**config.mk**
```make
export PLATFORM = ihp-sg13g2
export DESIGN_NAME = calc_responder_flat
export DESIGN_NICKNAME = d
export VERILOG_FILES = /design/src/rtl/calc_responder_if.sv /design/src/rtl/calc_responder.sv /design/src/flat_wrapper.sv
export SDC_FILE = /design/constraint.sdc
export NUM_CORES = 1
export LEC_CHECK = 0
export BUFFER_PORTS_ARGS = -buffer_cell sg13g2_buf_4
export CORE_ASPECT_RATIO = 1.5
export CORE_MARGIN = 20
export CORE_UTILIZATION = 35
export CTS_BUF_LIST = sg13g2_buf_2
export CTS_CLUSTER_SIZE = 8
export DETAILED_ROUTE_END_ITERATION = 16
export SETUP_SLACK_MARGIN = 0.02
export SLEW_MARGIN = 20
export SYNTH_ARGS = -nofsm -noshare
export SYNTH_HDL_FRONTEND = slang
export SYNTH_SLANG_ARGS = --single-unit
```
**constraint.sdc**
```tcl
create_clock -name clk -period 2.7 [get_ports clk]
set_input_delay 0.135 -clock clk [delete_from_list [all_inputs] [get_ports clk]]
set_output_delay 0.135 -clock clk [all_outputs]
set_load 0.02 [all_outputs]
```
**src/rtl/calc_responder_if.sv**
```systemverilog
// Request/response bus of calc_responder. Signal names and big-endian
// bit numbering ([0] is the MSB) follow the block's external pin list.
interface calc_responder_if;
  logic [0:3]  req_cmd_in;
  logic [0:1]  req_tag_in;
  logic [0:31] req_data_in;
  logic [0:31] out_data;
  logic [0:1]  out_resp;
  logic [0:1]  out_tag;

  modport master (
    output req_cmd_in, req_tag_in, req_data_in,
    input  out_data, out_resp, out_tag
  );

  modport slave (
    input  req_cmd_in, req_tag_in, req_data_in,
    output out_data, out_resp, out_tag
  );
endinterface

```
**src/rtl/calc_responder.sv**
```systemverilog
// Two-cycle command intake, 3-stage add/sub and 1-stage shift/invalid execute, 4-entry response FIFO.
// Optional macro CALC_SHIFT_EN enables the shifter; without it commands 5/6 report invalid.
module calc_responder (
  input  logic             clk,
  input  logic             reset,
  calc_responder_if.slave  bus
);
  localparam int DATA_W = 32;
  localparam logic [3:0] CMD_ADD = 4'd1;
  localparam logic [3:0] CMD_SUB = 4'd2;
`ifdef CALC_SHIFT_EN
  localparam logic [3:0] CMD_SHL = 4'd5;
  localparam logic [3:0] CMD_SHR = 4'd6;
`endif
  localparam logic [1:0] RESP_OK  = 2'd1;
  localparam logic [1:0] RESP_OVF = 2'd2;
  localparam logic [1:0] RESP_INV = 2'd3;

  typedef enum logic {IDLE, OP2} state_t;

  typedef struct packed {
    logic [1:0]        resp;
    logic [1:0]        tag;
    logic [DATA_W-1:0] data;
  } rsp_t;

  // Bit DATA_W is carry-out for add and borrow for sub; both mean out of range.
  function automatic rsp_t fmt_arith(input logic [DATA_W:0] res, input logic [1:0] tag);
    rsp_t r;
    r.tag = tag;
    if (res[DATA_W]) begin
      r.resp = RESP_OVF;
      r.data = '0;
    end else begin
      r.resp = RESP_OK;
      r.data = res[DATA_W-1:0];
    end
    return r;
  endfunction

  logic [3:0]        cmd_in;
  logic [1:0]        tag_in;
  logic [DATA_W-1:0] data_in;
  assign cmd_in  = bus.req_cmd_in;
  assign tag_in  = bus.req_tag_in;
  assign data_in = bus.req_data_in;

  state_t            state_q;
  logic [3:0]        cmd_q;
  logic [1:0]        tag_q;
  logic [DATA_W-1:0] op1_q;

  logic              vld_p0;
  logic [3:0]        cmd_p0;
  logic [1:0]        tag_p0;
  logic [DATA_W-1:0] op1_p0, op2_p0;
  logic              vld_p1;
  logic [1:0]        tag_p1;
  logic [DATA_W:0]   res_p1;
  logic              vld_p2;
  rsp_t              rsp_p2;

  rsp_t              fifo_q [4];
  logic [1:0]        wp_q, rp_q;
  logic [2:0]        cnt_q;
  rsp_t              out_q;

  logic              arith_p0, short_vld;
  rsp_t              short_rsp;
  logic              pop;
  logic [1:0]        n_push, wp_d, rp_d, wp2;
  logic [2:0]        cnt_d;

  always_ff @(posedge clk or negedge reset) begin
    if (!reset) begin
      state_q <= IDLE;
      vld_p0  <= 1'b0;
    end else begin
      vld_p0 <= 1'b0;
      case (state_q)
        IDLE: if (cmd_in != 4'd0) state_q <= OP2;
        OP2: begin
          state_q <= IDLE;
          vld_p0  <= 1'b1;
        end
        default: state_q <= IDLE;
      endcase
    end
  end

  always_ff @(posedge clk) begin
    if (state_q == IDLE) begin
      cmd_q <= cmd_in;
      tag_q <= tag_in;
      op1_q <= data_in;
    end
    if (state_q == OP2) begin
      cmd_p0 <= cmd_q;
      tag_p0 <= tag_q;
      op1_p0 <= op1_q;
      op2_p0 <= data_in;
    end
  end

  assign arith_p0  = vld_p0 && (cmd_p0 == CMD_ADD || cmd_p0 == CMD_SUB);
  assign short_vld = vld_p0 && !arith_p0;

  always_comb begin
    short_rsp.resp = RESP_INV;
    short_rsp.tag  = tag_p0;
    short_rsp.data = '0;
`ifdef CALC_SHIFT_EN
    if (cmd_p0 == CMD_SHL) begin
      short_rsp.resp = RESP_OK;
      short_rsp.data = op1_p0 << op2_p0[4:0];
    end else if (cmd_p0 == CMD_SHR) begin
      short_rsp.resp = RESP_OK;
      short_rsp.data = op1_p0 >> op2_p0[4:0];
    end
`endif
  end

  // p0 -> p1: raw 33-bit arithmetic; p1 -> p2: response formatting
  always_ff @(posedge clk) begin
    tag_p1 <= tag_p0;
    res_p1 <= (cmd_p0 == CMD_SUB) ? ({1'b0, op1_p0} - {1'b0, op2_p0})
                                  : ({1'b0, op1_p0} + {1'b0, op2_p0});
    rsp_p2 <= fmt_arith(res_p1, tag_p1);
  end

  always_ff @(posedge clk or negedge reset) begin
    if (!reset) begin
      vld_p1 <= 1'b0;
      vld_p2 <= 1'b0;
    end else begin
      vld_p1 <= arith_p0;
      vld_p2 <= vld_p1;
    end
  end

  // Long-path result takes the lower slot when both paths complete together.
  always_comb begin
    pop    = (cnt_q != 3'd0);
    n_push = {1'b0, vld_p2} + {1'b0, short_vld};
    wp_d   = wp_q + n_push;
    rp_d   = rp_q + {1'b0, pop};
    cnt_d  = cnt_q + {1'b0, n_push} - {2'b0, pop};
    wp2    = vld_p2 ? wp_q + 2'd1 : wp_q;
  end

  always_ff @(posedge clk) begin
    if (vld_p2)    fifo_q[wp_q] <= rsp_p2;
    if (short_vld) fifo_q[wp2]  <= short_rsp;
  end

  always_ff @(posedge clk or negedge reset) begin
    if (!reset) begin
      wp_q  <= '0;
      rp_q  <= '0;
      cnt_q <= '0;
      out_q <= '0;
    end else begin
      wp_q  <= wp_d;
      rp_q  <= rp_d;
      cnt_q <= cnt_d;
      out_q <= pop ? fifo_q[rp_q] : '0;
    end
  end

  assign bus.out_resp = out_q.resp;
  assign bus.out_tag  = out_q.tag;
  assign bus.out_data = out_q.data;
endmodule

```
**src/flat_wrapper.sv**
```systemverilog
// flat-port wrapper written by rule: the top's interface ports become plain ports
module calc_responder_flat 
  (clk, reset, bus_req_cmd_in, bus_req_tag_in, bus_req_data_in, bus_out_data, bus_out_resp, bus_out_tag);
  calc_responder_if bus_i ();
  input  logic clk;
  input  logic reset;
  input wire logic [$bits(bus_i.req_cmd_in)-1:0] bus_req_cmd_in;
  input wire logic [$bits(bus_i.req_tag_in)-1:0] bus_req_tag_in;
  input wire logic [$bits(bus_i.req_data_in)-1:0] bus_req_data_in;
  output wire logic [$bits(bus_i.out_data)-1:0] bus_out_data;
  output wire logic [$bits(bus_i.out_resp)-1:0] bus_out_resp;
  output wire logic [$bits(bus_i.out_tag)-1:0] bus_out_tag;
  assign bus_i.req_cmd_in = bus_req_cmd_in;
  assign bus_i.req_tag_in = bus_req_tag_in;
  assign bus_i.req_data_in = bus_req_data_in;
  assign bus_out_data = bus_i.out_data;
  assign bus_out_resp = bus_i.out_resp;
  assign bus_out_tag = bus_i.out_tag;
  calc_responder u_core (.clk(clk), .reset(reset), .bus(bus_i));
endmodule
```
After elaboration in Yosys (flattened, before gate mapping)
Memory sizes are Yosys's and may differ from the RTL's.
Index checks and enable logic that the tools add are counted.

operators by class
  $add $sub $neg = 8
  equal/unequal tests = 2
  multiplexer cells = 11
  bitwise operators = 1
  reductions and logical operators = 6

operators by type and width
  kind                                                              count
  36-bit two-way mux                                                1
  32-bit by 32-bit adder with 33-bit output                         1
  33-bit two-way mux                                                1
  32-bit by 32-bit subtractor with 33-bit output                    1
  1-bit two-way mux                                                 6
  4-bit by 1-bit == test with 1-bit output (second input constant)  1
  4-bit by 2-bit == test with 1-bit output (second input constant)  1
  2-bit two-way mux                                                 2
  4-bit nonzero test                                                1
  3-bit by 2-bit adder with 3-bit output                            1
  3-bit nonzero test                                                1
  3-bit by 1-bit subtractor with 3-bit output                       1
  1-bit by 1-bit adder with 2-bit output                            1
  2-bit by 1-bit adder with 2-bit output                            1
  2-bit by 1-bit adder with 2-bit output (second input constant)    1
  2-bit adder                                                       1
  1-bit logical AND                                                 2
  1-bit one-hot mux with 2 select lines                             1
  1-bit zero test                                                   1
  1-bit logical OR                                                  1
  1-bit inverter                                                    1

storage, ports and cells
  register bits = 226
  bits in writable memories = 144
  memories = 1

memories
  name           depth  width  read ports  clocked after memory_dff  write ports  line                  source
  u_core.fifo_q  4      36     1           0                         2            calc_responder.sv:63  rsp_t fifo_q [4];

Logic depth before layout (Yosys ltp)
Gate-level depths: netlist of run 1.

  depth in word-level cells = 8
  mapped depth = 19
  mapped depth without buffers = 14

Worst setup path before layout of run 1
OpenSTA, ideal clock, no wires.

  path type = register -> register
  start point = reg u_core.op2_p0[1]
  end point = reg u_core.res_p1[32]
  data arrival time = 2.337 ns
  required time = 2.561 ns
  path slack = 0.224 ns
  cell stages (with the launch flop) = 20
  buffers on the path = 6
  period minus slack after synthesis = 2.476 ns
  cell sequence = dfrbpq_1 -> buf_8 -> nor4_2 -> buf_8 -> and4_1 -> buf_8 -> and4_1 -> buf_2 -> and3_1 -> buf_2 -> a21oi_1 -> xnor2_1 -> a21o_1 -> buf_1 -> nor3_1 -> a21o_1 -> nor3_2 -> nor4_1 -> nor4_2 -> a221oi_1

on the way
  longest elaborated chain between the ends = 2
  elaborated cells on any way between the ends = 3
  those cells by class = add/sub (2); mux (1)

ends and longest elaborated chain
  what                                                                                                         line                                          source
  start, declared                                                                                              calc_responder.sv:56                          logic [DATA_W-1:0] op1_p0, op2_p0;
  start signal, assigned                                                                                       calc_responder.sv:101                         op2_p0 <= data_in;
  32-bit by 32-bit adder with 33-bit output or 32-bit by 32-bit subtractor with 33-bit output (tied branches)  calc_responder.sv:127, calc_responder.sv:126
  33-bit two-way mux *                                                                                         calc_responder.sv:126                         res_p1 <= (cmd_p0 == CMD_SUB) ? ({1'b0, op1_p0} - {1'b0, op2_p0})
  end signal, assigned                                                                                         calc_responder.sv:126
  end, declared                                                                                                calc_responder.sv:59                          logic [DATA_W:0] res_p1;

Every way passes the cells marked *; elsewhere a longest branch is shown, timed or not.
A chain may end at the register's enable or synchronous reset.

Final worst setup path of run 1
  start point = reg u_core.op2_p0[3]
  end point = reg u_core.res_p1[32]

The elaborated chain is that of the path after synthesis.

==> results.json, run 1 <==
{
  "total_power_w": 0.01871,
  "yosysWarnings": 1,
  "die_area_um2": 123700,
  "setup_tns_ns": 0,
  "cp-start-kind": "register",
  "slowest_stage": "a221oi_1",
  "crit_path_max_fanout": 4,
  "required_ns": 3.10,
  "io-pin-count": 76,
  "final-hold-violation-count": 0,
  "drv_fanout": 1,
  "drtPass1Iterations": 5,
  "coreArea_um2": 95800,
  "place_congestion": 0.4823,
  "post-route-period-util_pct": 99.48,
  "layout_commonest_cell": "dfrbpq_1",
  "grt_use_metal3_pct": 8.967,
  "path_common_cell": "nor4_2",
  "fin_skew_ns": 0.05895,
  "cp_slowest_stage_delay_ns": 0.28,
  "power.density_nw_per_um2": 473.5,
  "worstPathCellList": "nor4_2 -> buf_2 -> nand3_1 -> and2_1 -> mux2_1 -> a221oi_1 -> buf_2 -> nand2_2 -> nor4_2 -> buf_2 -> or4_1 -> nand3_1 -> buf_4 -> a21o_1 -> nor3_2 -> nor4_2 -> buf_1 -> nor4_2 -> a221oi_1",
  "drive_above_1_share_pct": 10.33,
  "numCtsBuffers": 97,
  "first_iter_violations": 768,
  "ys.flop_type": "dfrbpq_1",
  "diodes": 0,
  "status": "finished with violations",
  "cts_sinks": 370,
  "max_slew_margin_pct": 74.36,
  "worstSetupEndpointType": "register",
  "start_util_pct": 35.32,
  "avgSynthCellArea_um2": 17.76,
  "ctsRootBufferMaster": "buf_2",
  "period_minus_slack_ns": 2.686,
  "cp-startpoint": "u_core.op2_p0[3]",
  "ys_types": 37,
  "antenna_found_initial": 0,
  "postRouteAntennaNets": 0,
  "final_cell_mix": "dfrbpq_1, nand2_1, tiehi",
  "r2r-start": "u_core.op2_p0[3]",
  "post-route-drc-count": 0,
  "ctsLongestPathBuffers": 3,
  "worstPathArrival_ns": 3.09,
  "tightest_slew_ns": 0.6428,
  "dpl_cell_area_um2": 37340,
  "taps": 0,
  "num_rows": 100,
  "crit_type": "reg2reg",
  "seq_area_frac_synth_pct": 53.56,
  "synth_comb_area_leader": "simple AND/OR/NAND/NOR gates",
  "setup_violations": 0,
  "ir_drop_v": 0.005997,
  "via_per_inst": 5.670,
  "synth-xor-area-share_pct": 4.161,
  "vias": 14490,
  "nets": 2558,
  "violations": "max-fanout violations",
  "grt_pass1_wl_um": 94830,
  "syn_area_um2": 33840,
  "ys_seq_elements": 370,
  "overflow": 0,
  "synth_compound_area_share_pct": 11.03,
  "wire_per_inst_um": 23.68,
  "global_route.peak_usage_layer": "Metal2",
  "grt_use_metal2_pct": 16.98,
  "die_width_um": 293.9,
  "synth_mux_area_share_pct": 7.699,
  "die_y_um": 420.8,
  "syn_inst": 1905,
  "final_max_slew_viol_count": 0,
  "final_cell_area_um2": 39510,
  "hp-class": "in2reg",
  "grt_pass1_vias": 14350,
  "synthSimpleGateAreaFrac_pct": 17.40,
  "cts_tree": "built",
  "use_metal4_pct": 0.2157,
  "rsz0062_at_grt": "yes",
  "grt_max_degree": 17,
  "worstSkewPairLatency_ns": 0.57,
  "clk_pin_slew_ns": 0.07,
  "io_buffers": 75,
  "areaGrowthSynthToFinish_pct": 16.76,
  "drt-total-wl_um": 60490,
  "hpwl_um": 46460,
  "leakage_nw": 3665,
  "hp-start": "bus_req_data_in[9]",
  "maxCapViolCount": 0,
  "grtUsageTotal_pct": 6.344,
  "clock.fmax_ghz": 0.3723,
  "cts.htree.levels": 4
}
## per-stage QoR
step / utilization, % / instances / hold slack, ns / setup slack, ns
after floorplan: - / 2227 / 0.1836 / 0.2242
after global placement: 38.98 / 2343 / 0.1847 / -0.07922
after detailed placement: 38.98 / 2343 / 0.1842 / -0.1261
after CTS: 41.01 / 2536 / 0.09383 / -0.04166
after global routing: 41.24 / 2555 / 0.02495 / -0.1934
final: 41.24 / 2555 / 0.1237 / 0.01394
## kinds of logic after synthesis
kind of cell / count (synthesis)
flip-flops: 370
multiplexers: 104
other: 1
AND/OR/NAND/NOR: 693
AO/OA/AOI/OAI: 382
buffers and inverters: 258
XOR/XNOR: 97
## state kept, by name, summed over array words and instances (netlist names), 2 cells and up
register and flops:
u_core.cmd_p0 4, u_core.tag_p0 2, u_core.op2_p0 32, u_core.tag_q 2, u_core.tag_p1 2, u_core.op1_p0 32
u_core.rp_q 2, u_core.bus.out_tag 2, u_core.bus.out_resp 2, u_core.op1_q 32, u_core.res_p1 33, u_core.fifo_q 144
u_core.cnt_q 3, u_core.wp_q 2, u_core.cmd_q 4, u_core.bus.out_data 32, u_core.rsp_p2 36
## cells in the mapped netlist (23+ instances only)
library cell  number  area share (%)
dfrbpq_1         370              54
nand2_1          341             7.3
a21oi_1          187             5.0
buf_1            154             3.3
o21ai_1          127             3.4
nor2b_1           83             2.2
xnor2_1           71             3.0
mux2_1            68             3.6
nor2_1            68             1.5
inv_1             57            0.92
nand2b_1          41             1.1
mux4_1            36             4.1
nand3_1           32            0.86
a221oi_1          29             1.2
nor3_1            26            0.70
xor2_1            26             1.1
and2_1            23            0.62
## power breakdown
part           total, W  internal [W]  switching (W)
Clock           0.00211      0.000762        0.00135
Combinational   0.00591       0.00300        0.00290
Sequential       0.0107       0.00984       0.000851
## what timing repair did
item | in CTS | in global routing
cloned | 0 | 0
endpoints found under the hold margin | 86 | 0
setup endpoints to repair | 11 | 14
setup buffers | 19 | 23
hold buffers | 39 | 0
pin swaps | 24 | 34
gates resized for setup | 13 | 19
## final timing paths
kind	to	slack (ns)	depth (start not counted)
min in group asynchronous	u_core.bus.out_data[8]	0.18	2
worst max register to register	u_core.res_p1[32]	0.01	19
worst min register to register	u_core.rsp_p2[33]	0.20	0
worst max-delay path	u_core.res_p1[32]	0.01	19
worst min-delay path	u_core.op1_q[9]	0.12	4
max in group asynchronous	u_core.vld_p2	2.01	4
## worst max-delay path: cells and delay by family, from the launching register on
family / cells / cell delay, ns
flip-flops: 1 / 0.21
AND/OR/NAND/NOR: 10 / 1.11
AO/OA/AOI/OAI: 3 / 0.48
multiplexers: 1 / 0.14
buffers and inverters: 5 / 0.61
## area by class of cell
cell class / instances / area, µm²
Clock inverter: 39 / 243.1
Timing Repair Buffer: 393 / 3885
Tie cell: 323 / 2344
Clock buffer: 97 / 880.0
Inverter: 57 / 310.3
Multi-Input combinational cell: 1276 / 13720
Sequential cell: 370 / 18130
Fill cell: 5991 / 56290
## layer usage
metal | vias up | wire length, µm
Metal4 | 2 | 2453
Metal2 | 6460 | 34740
Metal1 | 7642 | -
Metal3 | 383 | 23290
Metal5 | - | 2
Note: power is estimated with default switching activity, not from simulation.
==> run 2, diff against run 1 <==
==> constraint.sdc (replaced) <==
create_clock -name clk -period 2.75 [get_ports clk]
set_input_delay 0.1375 -clock clk [delete_from_list [all_inputs] [get_ports clk]]
set_output_delay 0.1375 -clock clk [all_outputs]
set_load 0.02 [all_outputs]
==> results.json, run 2 (synthesis gave the netlist of run 1 again) <==
{
  "areaGrowthSynthToFinish_pct": 16.58,
  "worstPathArrival_ns": 3.18,
  "num_rows": 100,
  "start_util_pct": 35.32,
  "period_minus_slack_ns": 2.783,
  "post-route-period-util_pct": 101.2,
  "setup_violations": 2,
  "final_cell_area_um2": 39450,
  "drv_fanout": 1,
  "layout_commonest_cell": "dfrbpq_1",
  "cts_tree": "built",
  "tightest_slew_ns": 0.5582,
  "ctsRootBufferMaster": "buf_2",
  "largest_reg_flops": 144,
  "fin_hold_ws_ns": 0.1333,
  "numCtsBuffers": 97,
  "coreArea_um2": 95800,
  "fin_skew_ns": 0.03980,
  "max_slew_margin_pct": 77.74,
  "status": "finished with violations",
  "overflow": 0,
  "power.density_nw_per_um2": 463.4,
  "setup_tns_ns": -0.04334,
  "rrSetupSlack_ns": -0.03,
  "largest_register": "u_core.fifo_q",
  "highest_layer": "Metal5",
  "grt_max_degree": 17,
  "via_per_inst": 5.655,
  "postRouteAntennaNets": 0,
  "die_area_um2": 123700,
  "grtUsageTotal_pct": 6.246,
  "drt-total-wl_um": 59250,
  "dpl_cell_area_um2": 37160,
  "min_to": "u_core.op2_p0[8]",
  "cp_num_buf_inv": 6,
  "cp_slowest_stage_delay_ns": 0.27,
  "maxCapViolCount": 0,
  "rr_worst_depth": 19,
  "reg2reg_to": "u_core.res_p1[32]",
  "die_y_um": 420.8,
  "die_width_um": 293.9,
  "cts.htree.levels": 4,
  "vias": 14420,
  "hpwl_um": 45690,
  "r2r-start": "u_core.op2_p0[2]",
  "ir_drop_v": 0.01396,
  "wirelength_metal2_um": 33740,
  "io-pin-count": 76,
  "path_common_cell": "buf_2",
  "ctsLongestPathBuffers": 3,
  "violations": "max-fanout violations, negative setup slack",
  "hold_depth": 4,
  "rsz0062_at_grt": "yes",
  "nets": 2550,
  "final_max_slew_viol_count": 0,
  "final_cell_mix": "dfrbpq_1, nand2_1, tiehi",
  "hp-class": "in2reg",
  "route.metal3.wl_um": 23090,
  "worstSetupEndpointType": "register",
  "place_ws_ns": -0.1802,
  "leakage_nw": 3685,
  "post-route-drc-count": 0,
  "grt_pass1_vias": 14660,
  "cp_top_family": "simple AND/OR/NAND/NOR gates",
  "place_congestion": 0.4832,
  "crit_path_max_fanout": 4,
  "final-hold-violation-count": 0,
  "clock.fmax_ghz": 0.3593,
  "setup_slack_ns": -0.03336,
  "antenna_found_initial": 1,
  "top_regs": "u_core.fifo_q: 144 flops, u_core.rsp_p2: 36 flops, u_core.res_p1: 33 flops",
  "io_buffers": 75,
  "worstSkewPairLatency_ns": 0.55,
  "hp-start": "bus_req_data_in[8]",
  "slowest_stage": "a221oi_1",
  "dr_wl_metal4_um": 2397,
  "first_iter_violations": 690,
  "required_ns": 3.15,
  "taps": 0,
  "drtPass1Iterations": 5,
  "cp-start-kind": "register",
  "clk_pin_slew_ns": 0.06,
  "grt_pass1_wl_um": 93900,
  "crit_type": "reg2reg",
  "worstPathCellList": "nor4_2 -> buf_2 -> buf_1 -> and3_1 -> buf_2 -> o21ai_1 -> a221oi_1 -> buf_2 -> nand2_2 -> nor4_2 -> buf_2 -> or4_1 -> nand3_1 -> buf_4 -> a21o_1 -> nor3_2 -> nor4_2 -> or3_1 -> a221oi_1",
  "drive_above_1_share_pct": 10.20,
  "cts_sinks": 370,
  "wire_per_inst_um": 23.24
}
[run 2: worst min-delay path, cell delays in order]
cell and delay, ns:
dlygate4sd3_1 0.37, buf_4 0.08, nand2_1 0.04, o21ai_1 0.04
[run 2: final cells by class]
cell class | instances | area (µm²)
fill | 5918 | 56350
clock buffer | 97 | 880.0
antenna | 1 | 5.443
timing repair buffer | 385 | 3801
tie | 323 | 2344
inverter | 57 | 310.3
clock inverter | 41 | 241.3
sequential | 370 | 18130
multi-input combinational | 1276 | 13730
[run 2: worst max-delay path by stage]
stage                           startpoint           endpoint  depth (start not counted)
after global routing      u_core.op2_p0[4]  u_core.res_p1[32]                         19
final                     u_core.op2_p0[2]  u_core.res_p1[32]                         19
after floorplan           u_core.op2_p0[1]  u_core.res_p1[32]                         19
after detailed placement  u_core.op2_p0[1]  u_core.res_p1[31]                         18
after CTS                 u_core.op2_p0[7]  u_core.res_p1[31]                         18
after global placement    u_core.op2_p0[1]  u_core.res_p1[31]                         18
[run 2: what timing repair did]
action | in CTS | in global routing
setup buffers | 19 | 29
gates cloned | 0 | 0
hold buffers | 39 | 0
resized for setup | 7 | 28
pin swaps | 12 | 50
endpoints found under the setup margin | 11 | 13
hold endpoints to repair | 86 | 0
[run 2: power breakdown]
| part | total (W) | switching, W | internal [W] |
|---|---|---|---|
| Clock | 0.00205 | 0.00130 | 0.000744 |
| Sequential | 0.0105 | 0.000825 | 0.00966 |
| Combinational | 0.00575 | 0.00284 | 0.00291 |
[run 2: stage by stage]
step	cells	utilization [%]	power (W)
floorplan	2227	-	0.01475
global placement	2324	38.79	0.01594
detailed placement	2324	38.79	0.01614
CTS	2520	40.82	0.01821
global route	2550	41.18	0.01930
finish	2550	41.18	0.01828
[run 2: routing by layer]
layer / vias up / track usage (%)
Metal1: 7621 / -
Metal2: 6410 / 16.65
Metal3: 385 / 8.860
Metal4: 4 / 0.2328
Metal5: - / 0
==> run 3, diff against run 2 <==
--- a/config.mk
+++ b/config.mk
@@ -12,6 +12,7 @@
 export CTS_BUF_LIST = sg13g2_buf_2
 export CTS_CLUSTER_SIZE = 8
 export DETAILED_ROUTE_END_ITERATION = 16
+export MAX_ROUTING_LAYER = Metal4
 export SETUP_SLACK_MARGIN = 0.02
 export SLEW_MARGIN = 20
 export SYNTH_ARGS = -nofsm -noshare
==> results.json, run 3 (synthesis gave the netlist of run 1 again) <==
{
  "numCtsBuffers": 97,
  "clock.fmax_ghz": 0.3657,
  "hp-class": "in2reg",
  "final-hold-violation-count": 0,
  "max_slew_margin_pct": 78.39,
  "required_ns": 3.16,
  "taps": 0,
  "violations": "max-fanout violations",
  "post-route-period-util_pct": 99.43,
  "largest_register": "u_core.fifo_q",
  "overflow": 0,
  "largest_reg_flops": 144,
  "ctsRootBufferMaster": "buf_2",
  "drt-total-wl_um": 59290,
  "coreArea_um2": 95800,
  "antenna_found_initial": 1,
  "total_power_w": 0.01829,
  "fin_skew_ns": 0.04542,
  "dpl_cell_area_um2": 37160,
  "top_regs": "u_core.fifo_q: 144 flops, u_core.rsp_p2: 36 flops, u_core.res_p1: 33 flops",
  "setup_violations": 0,
  "cts_sinks": 370,
  "io-pin-count": 76,
  "ctsLongestPathBuffers": 3,
  "drive_above_1_share_pct": 10.20,
  "via_per_inst": 5.656,
  "grt_pass1_wl_um": 94100,
  "start_util_pct": 35.32,
  "grt_pass1_vias": 14770,
  "clk_pin_slew_ns": 0.06,
  "tightest_slew_ns": 0.5417,
  "io_buffers": 75,
  "die_width_um": 293.9,
  "cp-start-kind": "register",
  "place_congestion": 0.5947,
  "hpwl_um": 45690,
  "rsz0062_at_grt": "yes",
  "final_max_slew_viol_count": 0,
  "final_cell_area_um2": 39450,
  "maxCapViolCount": 0,
  "worstPathArrival_ns": 3.15,
  "drv_fanout": 1,
  "postRouteAntennaNets": 0,
  "status": "finished with violations",
  "num_rows": 100,
  "place_ws_ns": -0.1802,
  "cts_tree": "built",
  "worstSkewPairLatency_ns": 0.56,
  "crit_type": "reg2reg",
  "die_y_um": 420.8,
  "setup_slack_ns": 0.01578,
  "layout_commonest_cell": "dfrbpq_1",
  "grt_max_degree": 17,
  "grtUsageTotal_pct": 8.602,
  "post-route-drc-count": 0,
  "areaGrowthSynthToFinish_pct": 16.58,
  "ir_drop_v": 0.01403,
  "drtPass1Iterations": 5,
  "cts.htree.levels": 4,
  "worstSetupEndpointType": "register",
  "nets": 2550,
  "wire_per_inst_um": 23.25,
  "setup_tns_ns": 0,
  "die_area_um2": 123700,
  "fin_hold_ws_ns": 0.1236,
  "final_cell_mix": "dfrbpq_1, nand2_1, tiehi",
  "first_iter_violations": 712,
  "vias": 14420,
  "crit_path_max_fanout": 7,
  "period_minus_slack_ns": 2.734,
  "power.density_nw_per_um2": 463.5,
  "leakage_nw": 3685
}
[run 3: layout make-up]
class                      instances  area, µm²
tie                              323       2344
antenna                            1      5.443
clock inverter                    41      241.3
fill                            5918      56350
multi-input combinational       1276      13730
timing repair buffer             385       3801
inverter                          57      310.3
sequential                       370      18130
clock buffer                      97      880.0
[run 3: routing by layer]
| layer | track usage [%] | vias up | wire, µm |
|---|---|---|---|
| Metal1 | - | 7628 | - |
| Metal2 | 16.64 | 6369 | 33610 |
| Metal5 | - | - | 0 |
| Metal3 | 8.860 | 426 | 23170 |
| Metal4 | 0.2465 | 0 | 2503 |
[run 3: through the flow]
stage / instances / util, %
2_1_floorplan: 2227 / -
3_3_place_gp: 2324 / 38.79
3_5_place_dp: 2324 / 38.79
4_1_cts: 2520 / 40.82
5_1_grt: 2550 / 41.18
6_report: 2550 / 41.18
[run 3: worst paths after layout]
path | from | end | slack (ns) | cells past startpoint
setup / recovery | u_core.op2_p0[2] | u_core.res_p1[32] | 0.02 | 19
hold / removal | bus_req_data_in[8] | u_core.op2_p0[8] | 0.12 | 4
setup reg to reg | u_core.op2_p0[2] | u_core.res_p1[32] | 0.02 | 19
hold reg to reg | u_core.tag_p1[1] | u_core.rsp_p2[33] | 0.20 | 0
max in group asynchronous | reset | u_core.cnt_q[1] | 2.07 | 4
min in group asynchronous | reset | u_core.bus.out_data[9] | 0.20 | 2
[run 3: critical path, cell delays in order, from the launching register on]
cell	delay, ns
dfrbpq_2	0.20
nor4_2	0.17
buf_2	0.13
nand4_1	0.19
buf_2	0.17
buf_2	0.10
buf_8	0.08
nor4_2	0.12
xnor2_1	0.13
a21oi_1	0.08
o21ai_1	0.13
a21oi_1	0.06
a21oi_1	0.10
nand3_1	0.11
buf_4	0.10
a21o_1	0.14
nor3_2	0.19
nor4_2	0.10
or3_1	0.14
a221oi_1	0.15
[run 3: repair_timing]
item / in CTS / in global routing
endpoints found under the hold margin: 86 / 0
pin swaps: 12 / 50
setup buffers: 19 / 29
gates resized for setup: 7 / 28
hold buffers: 39 / 0
setup endpoints to repair: 11 / 13
[run 3: power by group]
part	internal [W]	switching [W]
sequential	0.00966	0.000824
clock	0.000744	0.00130
combinational	0.00291	0.00284
